**src/rtl/wb_pkg.sv**
```systemverilog
// rtl/wb_pkg.sv - shared Wishbone widths and arbiter state encoding
package wb_pkg;

  localparam int WB_DATA_W = 32;
  localparam int WB_ADDR_W = 32;
  localparam int WB_SEL_W  = WB_DATA_W / 8;

  typedef enum logic [1:0] {
    ARB_IDLE,
    ARB_OWN0,
    ARB_OWN1
  } arb_state_t;

  // Ownership state for a given controller port index.
  function automatic arb_state_t own_state(input logic port);
    return port ? ARB_OWN1 : ARB_OWN0;
  endfunction

endpackage

```
**src/rtl/wb_arbiter2_if.sv**
```systemverilog
// rtl/wb_arbiter2_if.sv - B4 pipelined Wishbone bundle with controller/peripheral views
interface wb_arbiter2_if;
  import wb_pkg::*;

  logic                 cyc;
  logic                 stb;
  logic                 we;
  logic [WB_SEL_W-1:0]  sel;
  logic [WB_ADDR_W-1:0] addr;
  logic [WB_DATA_W-1:0] wdata;
  logic [WB_DATA_W-1:0] rdata;
  logic                 ack;
  logic                 stall;

  // Side that issues requests.
  modport controller (
    output cyc, stb, we, sel, addr, wdata,
    input  rdata, ack, stall
  );

  // Side that services requests.
  modport peripheral (
    input  cyc, stb, we, sel, addr, wdata,
    output rdata, ack, stall
  );

endinterface

```
**src/rtl/wb_outstanding_ctr.sv**
```systemverilog
// rtl/wb_outstanding_ctr.sv - accepted-but-unacked request counter with cap flag
module wb_outstanding_ctr #(
  parameter int MAX_OUTSTANDING = 4
) (
  input  logic i_clk,
  input  logic i_rst_n,
  input  logic i_inc,
  input  logic i_dec,
  input  logic i_clr,
  output logic o_full
);

  localparam int CW = $clog2(MAX_OUTSTANDING + 1);

  logic [CW-1:0] count_q;
  logic [CW-1:0] count_d;
  logic          inc_eff;
  logic          dec_eff;

  // Cap is judged on the registered count; an ack in the same cycle only
  // takes effect on the following cycle.
  assign o_full = (count_q == CW'(MAX_OUTSTANDING));

  // An ack with nothing outstanding (e.g. a stray after abort) is ignored.
  assign dec_eff = i_dec && (count_q != '0);
  assign inc_eff = i_inc && !o_full;

  // Next count: clear wins, simultaneous accept and ack cancel out.
  always_comb begin
    count_d = count_q;
    if (i_clr) begin
      count_d = '0;
    end else if (inc_eff && !dec_eff) begin
      count_d = count_q + CW'(1);
    end else if (!inc_eff && dec_eff) begin
      count_d = count_q - CW'(1);
    end
  end

  // Count register.
  always_ff @(posedge i_clk or negedge i_rst_n) begin
    if (!i_rst_n) begin
      count_q <= '0;
    end else begin
      count_q <= count_d;
    end
  end

endmodule

```
**src/rtl/wb_arbiter2.sv**
```systemverilog
// rtl/wb_arbiter2.sv - two-to-one pipelined Wishbone arbiter, round-robin per bus cycle
module wb_arbiter2
  import wb_pkg::*;
#(
  parameter int MAX_OUTSTANDING = 4,
  parameter int ROUND_ROBIN     = 1
) (
  input  logic               i_clk,
  input  logic               i_rst_n,
  wb_arbiter2_if.peripheral  c0,
  wb_arbiter2_if.peripheral  c1,
  wb_arbiter2_if.controller  p
);

  arb_state_t grant_q;
  arb_state_t grant_d;
  logic       last_q;
  logic       last_d;
  logic       release_w;
  logic       ctr_full;
  logic       ctr_clr;
  logic       ctr_dec;
  logic       stb_fwd;

  // Owner dropping cyc ends its ownership in that same cycle.
  assign release_w = ((grant_q == ARB_OWN0) && !c0.cyc) ||
                     ((grant_q == ARB_OWN1) && !c1.cyc);

  // Counter is held at zero whenever nobody owns the bus, so a stray ack
  // after release can never leak into the next owner's accounting.
  assign ctr_clr = (grant_q == ARB_IDLE) || release_w;
  assign ctr_dec = p.ack && (grant_q != ARB_IDLE);

  wb_outstanding_ctr #(
    .MAX_OUTSTANDING (MAX_OUTSTANDING)
  ) u_ctr (
    .i_clk   (i_clk),
    .i_rst_n (i_rst_n),
    .i_inc   (stb_fwd && !p.stall),
    .i_dec   (ctr_dec),
    .i_clr   (ctr_clr),
    .o_full  (ctr_full)
  );

  // Next ownership: grant from IDLE only, hold while the owner keeps cyc.
  always_comb begin
    grant_d = grant_q;
    last_d  = last_q;
    case (grant_q)
      ARB_IDLE: begin
        if (c0.cyc && c1.cyc) begin
          grant_d = (ROUND_ROBIN != 0) ? own_state(!last_q) : ARB_OWN0;
        end else if (c0.cyc) begin
          grant_d = ARB_OWN0;
        end else if (c1.cyc) begin
          grant_d = ARB_OWN1;
        end
      end
      ARB_OWN0: begin
        if (!c0.cyc) begin
          grant_d = ARB_IDLE;
          last_d  = 1'b0;
        end
      end
      ARB_OWN1: begin
        if (!c1.cyc) begin
          grant_d = ARB_IDLE;
          last_d  = 1'b1;
        end
      end
      default: begin
        grant_d = ARB_IDLE;
      end
    endcase
  end

  // Ownership and last-served registers; port 0 wins the first contention.
  always_ff @(posedge i_clk or negedge i_rst_n) begin
    if (!i_rst_n) begin
      grant_q <= ARB_IDLE;
      last_q  <= 1'b1;
    end else begin
      grant_q <= grant_d;
      last_q  <= last_d;
    end
  end

  assign p.stb = stb_fwd;

  // Request mux to the peripheral and response demux back to the owner.
  always_comb begin
    stb_fwd  = 1'b0;
    p.cyc    = 1'b0;
    p.we     = 1'b0;
    p.sel    = '0;
    p.addr   = '0;
    p.wdata  = '0;
    c0.stall = 1'b1;
    c0.ack   = 1'b0;
    c0.rdata = '0;
    c1.stall = 1'b1;
    c1.ack   = 1'b0;
    c1.rdata = '0;
    case (grant_q)
      ARB_OWN0: begin
        p.cyc    = c0.cyc;
        stb_fwd  = c0.stb && !ctr_full;
        p.we     = c0.we;
        p.sel    = c0.sel;
        p.addr   = c0.addr;
        p.wdata  = c0.wdata;
        c0.stall = p.stall || ctr_full;
        c0.ack   = p.ack;
        c0.rdata = p.rdata;
      end
      ARB_OWN1: begin
        p.cyc    = c1.cyc;
        stb_fwd  = c1.stb && !ctr_full;
        p.we     = c1.we;
        p.sel    = c1.sel;
        p.addr   = c1.addr;
        p.wdata  = c1.wdata;
        c1.stall = p.stall || ctr_full;
        c1.ack   = p.ack;
        c1.rdata = p.rdata;
      end
      default: begin
      end
    endcase
  end

endmodule
```
**src/flat_wrapper.sv**
```systemverilog
// flat-port wrapper written by rule: the top's interface ports become plain ports
module wb_arbiter2_flat import wb_pkg::*;
#(
  parameter int MAX_OUTSTANDING = 4,
  parameter int ROUND_ROBIN     = 1
)
  (i_clk, i_rst_n, c0_cyc, c0_stb, c0_we, c0_sel, c0_addr, c0_wdata, c0_rdata, c0_ack, c0_stall, c1_cyc, c1_stb, c1_we, c1_sel, c1_addr, c1_wdata, c1_rdata, c1_ack, c1_stall, p_cyc, p_stb, p_we, p_sel, p_addr, p_wdata, p_rdata, p_ack, p_stall);
  wb_arbiter2_if c0_i ();
  wb_arbiter2_if c1_i ();
  wb_arbiter2_if p_i ();
  input  logic i_clk;
  input  logic i_rst_n;
  input wire logic [$bits(c0_i.cyc)-1:0] c0_cyc;
  input wire logic [$bits(c0_i.stb)-1:0] c0_stb;
  input wire logic [$bits(c0_i.we)-1:0] c0_we;
  input wire logic [$bits(c0_i.sel)-1:0] c0_sel;
  input wire logic [$bits(c0_i.addr)-1:0] c0_addr;
  input wire logic [$bits(c0_i.wdata)-1:0] c0_wdata;
  output wire logic [$bits(c0_i.rdata)-1:0] c0_rdata;
  output wire logic [$bits(c0_i.ack)-1:0] c0_ack;
  output wire logic [$bits(c0_i.stall)-1:0] c0_stall;
  input wire logic [$bits(c1_i.cyc)-1:0] c1_cyc;
  input wire logic [$bits(c1_i.stb)-1:0] c1_stb;
  input wire logic [$bits(c1_i.we)-1:0] c1_we;
  input wire logic [$bits(c1_i.sel)-1:0] c1_sel;
  input wire logic [$bits(c1_i.addr)-1:0] c1_addr;
  input wire logic [$bits(c1_i.wdata)-1:0] c1_wdata;
  output wire logic [$bits(c1_i.rdata)-1:0] c1_rdata;
  output wire logic [$bits(c1_i.ack)-1:0] c1_ack;
  output wire logic [$bits(c1_i.stall)-1:0] c1_stall;
  output wire logic [$bits(p_i.cyc)-1:0] p_cyc;
  output wire logic [$bits(p_i.stb)-1:0] p_stb;
  output wire logic [$bits(p_i.we)-1:0] p_we;
  output wire logic [$bits(p_i.sel)-1:0] p_sel;
  output wire logic [$bits(p_i.addr)-1:0] p_addr;
  output wire logic [$bits(p_i.wdata)-1:0] p_wdata;
  input wire logic [$bits(p_i.rdata)-1:0] p_rdata;
  input wire logic [$bits(p_i.ack)-1:0] p_ack;
  input wire logic [$bits(p_i.stall)-1:0] p_stall;
  assign c0_i.cyc = c0_cyc;
  assign c0_i.stb = c0_stb;
  assign c0_i.we = c0_we;
  assign c0_i.sel = c0_sel;
  assign c0_i.addr = c0_addr;
  assign c0_i.wdata = c0_wdata;
  assign c0_rdata = c0_i.rdata;
  assign c0_ack = c0_i.ack;
  assign c0_stall = c0_i.stall;
  assign c1_i.cyc = c1_cyc;
  assign c1_i.stb = c1_stb;
  assign c1_i.we = c1_we;
  assign c1_i.sel = c1_sel;
  assign c1_i.addr = c1_addr;
  assign c1_i.wdata = c1_wdata;
  assign c1_rdata = c1_i.rdata;
  assign c1_ack = c1_i.ack;
  assign c1_stall = c1_i.stall;
  assign p_cyc = p_i.cyc;
  assign p_stb = p_i.stb;
  assign p_we = p_i.we;
  assign p_sel = p_i.sel;
  assign p_addr = p_i.addr;
  assign p_wdata = p_i.wdata;
  assign p_i.rdata = p_rdata;
  assign p_i.ack = p_ack;
  assign p_i.stall = p_stall;
  wb_arbiter2 #(.MAX_OUTSTANDING(MAX_OUTSTANDING), .ROUND_ROBIN(ROUND_ROBIN)) u_core (.i_clk(i_clk), .i_rst_n(i_rst_n), .c0(c0_i), .c1(c1_i), .p(p_i));
endmodule
```
**config.mk**
```make
export PLATFORM = asap7
export DESIGN_NAME = wb_arbiter2_flat
export DESIGN_NICKNAME = d
export VERILOG_FILES = /design/src/rtl/wb_pkg.sv /design/src/rtl/wb_arbiter2_if.sv /design/src/rtl/wb_outstanding_ctr.sv /design/src/rtl/wb_arbiter2.sv /design/src/flat_wrapper.sv
export SDC_FILE = /design/constraint.sdc
export NUM_CORES = 1
export LEC_CHECK = 0
export ABC_CLOCK_PERIOD_IN_PS = 238
export BUFFER_PORTS_ARGS = -buffer_cell BUFx2_ASAP7_75t_R
export CORE_UTILIZATION = 31
export CORNER = BC
export DETAILED_ROUTE_END_ITERATION = 6
export PLACE_DENSITY = 0.84
export SETUP_SLACK_MARGIN = 15.0
export SYNTH_ARGS = -nofsm -noshare
export SYNTH_HDL_FRONTEND = slang
export SYNTH_SLANG_ARGS = --single-unit
```
**constraint.sdc**
```tcl
# times in ps, capacitances in fF
create_clock -name i_clk -period 238 [get_ports i_clk]
set_clock_uncertainty 10 [all_clocks]
set_input_delay 47.6 -clock i_clk [delete_from_list [all_inputs] [get_ports i_clk]]
set_output_delay 47.6 -clock i_clk [all_outputs]
set_load 2 [all_outputs]
```
==> flow_summary.ini <==
[status]
outcome = complete, no violations

[synth]
synthCells = 218
synthFlopType = DFFASRHQNx1
ys_seq_area_share_pct = 9.466
synth_top_cell_by_area = AO22x1
synth.area.top_cells = AO22x1 38%, AND3x1 26%, DFFASRHQNx1 9.5%
syn-cell-area_um2 = 24.03
synth_warnings = 1
async_flop_share_pct = 100.0
synth.most_common_cell = AND3x1
yosys-top-cells-count = 71 x AND3x1, 69 x AO22x1, 27 x BUFx2, 6 x DFFASRHQNx1, 6 x NAND2x1
yosys_register_bits = 6
syn_area_per_cell_um2 = 0.1102
synth_top_area_share_pct = 37.68
synth.distinct_cells = 26

[route]
drt-total-wl_mm = 1.516
ant_nets = 0
vias = 4231
drc = 0
viasPerCell = 6.902
avgRoutedWirePerCell_um = 2.473
drt_first_pass_iters = 3
drt_iter0_drc = 56

[sta]
slew_headroom_pct = 83.04
fin_crit_sh_pct = 96.65
setup_viol = 0
holdWs_ps = 7.014
rsz0062_at_grt = true
finalMaxSlewViolations = 0
period_needed_ps = 230.0
tns_ps = 0
finalHoldViolCount = 0
worst_pin_slew_ps = 54.26
setup_ws_ps = 7.978
fmax_ghz = 4.347

[global_route]
grt_usage_pct = 14.00
grt_pass1_vias = 3862
globalRouteOverflowTotal = 0
grt_pass1_wl_mm = 2.022
grt_max_degree = 33

[layout]
finalInstanceArea_um2 = 52.91
area_delta_synth_final_pct = 120.2
n_antenna_cell = 0
multi_input_area_um2 = 19.93
fillers = 406
finalNetCount = 729
seqCellArea_um2 = 2.274
drive_gt1_share_pct = 71.40

[placed_design]
gp_congestion = 0.6227
port_buffers = 316
placed_cell_area_um2 = 48.35
dp_hpwl_mm = 1.253
pre_cts_ws_ps = 26.20

[critical_path]
required_ps = 180
setup.worst_path.start = u_core.grant_q[0]
endpoint_kind = primary output
crit_chain = INVx2 > BUFx5 > AND3x1 > BUFx2
worstPathArrival_ps = 172
critPathKind = flip-flop to primary output
rr_startpoint = u_core.grant_q[0]
cp_slowest_cell = DFFASRHQNx1
slowest_delay_ps = 49
cp-start-kind = flip-flop
critPathMaxFanout = 32

[floorplan]
die-area_um2 = 116.7
std_cell_rows = 32
die_y_um = 10.80
start_util_pct = 31.79
die_w_um = 10.80
coreArea_um2 = 75.58
ioPinCount = 317

[cts]
clkTransAtPathRegs_ps = 9
clk_path_buf_depth = 2
htree_num_levels = 1
cts_tree = done
clock_latency_ps = 27
root_buffer = BUFx2
clock-sinks = 6
cts_buffers = 3

[hold_path]
hold_path.class = primary input to async pin

[flow_run]
cap_viol_max_count = 0

[pwr]
p_leak_nw = 33.06
powerDensity_nw_per_um2 = 11280
peakVddDrop_v = 0.003205
-- where the power goes --
group	switching (mW)	internal (mW)
combinational	0.239	0.290
clock	0.0135	0.0167
sequential	0.00546	0.0318
total	0.258	0.339
-- worst paths after layout --
| kind | end | slack [ps] | depth (start not counted) |
|---|---|---|---|
| min reg2reg | u_core.grant_q[1] | 46 | 1 |
| max reg2reg | u_core.u_ctr.count_q[0] | 29 | 7 |
| min | u_core.u_ctr.count_q[0] | 7 | 1 |
| min in group i_clk | u_core.grant_q[0] | 32 | 3 |
| max in group asynchronous | u_core.last_q | 191 | 1 |
| max | c0_rdata[14] | 8 | 4 |
-- flip-flops by register name, summed over array words and instances, names as in the netlist --
register              count
u_core.u_ctr.count_q      3
u_core.last_q             1
u_core.grant_q            2
-- layer usage --
layer / global-route usage (%) / vias to the layer above / part of all wire (%) / wire [um]
M1: - / 1509 / - / -
M2: 25.03 / 2018 / 27 / 408
M3: 28.50 / 503 / 44 / 672
M4: 7.665 / 201 / 17 / 254
M5: 7.333 / 0 / 12 / 180
M6: 0 / 0 / 0 / 0
M7: 0 / - / 0 / 0
-- cell usage in the layout (no fill, tap or decap), types with 5 or more instances in the layout --
cell         instances
BUFx12f              6
BUFx3               31
AO22x2              16
BUFx2              304
AO22x1              53
DFFASRHQNx1          6
AO21x1               5
AND3x1              69
OA21x2               5
TIEHIx1              6
BUFx6f              10
INVx1                5
NAND2x1              6
-- cells by family after synthesis --
family          synth area share, %
compound gates                46.66
xor+xnor                      1.396
buf+inv                       10.56
flops                         9.466
other cells                  0.1820
simple gates                  31.74
-- worst max-delay path, delay by kind of cell (launching register included) --
kind / cells / cell delay, ps
buffers and inverters: 3 / 58
flip-flops: 1 / 49
AND/OR/NAND/NOR: 1 / 25
-- layout make-up --
cell class,instances,share of cell area (%)
timing repair buffer,351,52.96
inverter,7,0.6338
sequential,6,4.299
tie,6,0.4960
clock buffer,3,0.4133
tap,64,3.527
multi-input combinational,176,37.67
-- through the flow --
step,utilization (%),total power [mW],cells
floorplan,-,0.2860,223
global placement,63.97,0.4840,586
detailed placement,63.97,0.4882,586
CTS,66.78,0.5496,598
global route,70.00,0.6151,613
finish,70.00,0.5968,613
-- what timing repair did --
item,4_1_cts,5_1_grt
pin swaps,1,5
setup buffers,8,9
hold endpoints to repair,0,0
endpoints found under the setup margin,96,103
hold buffers,0,0
gates cloned,1,6
gates resized for setup,18,52
(Power assumes the default switching activity.)
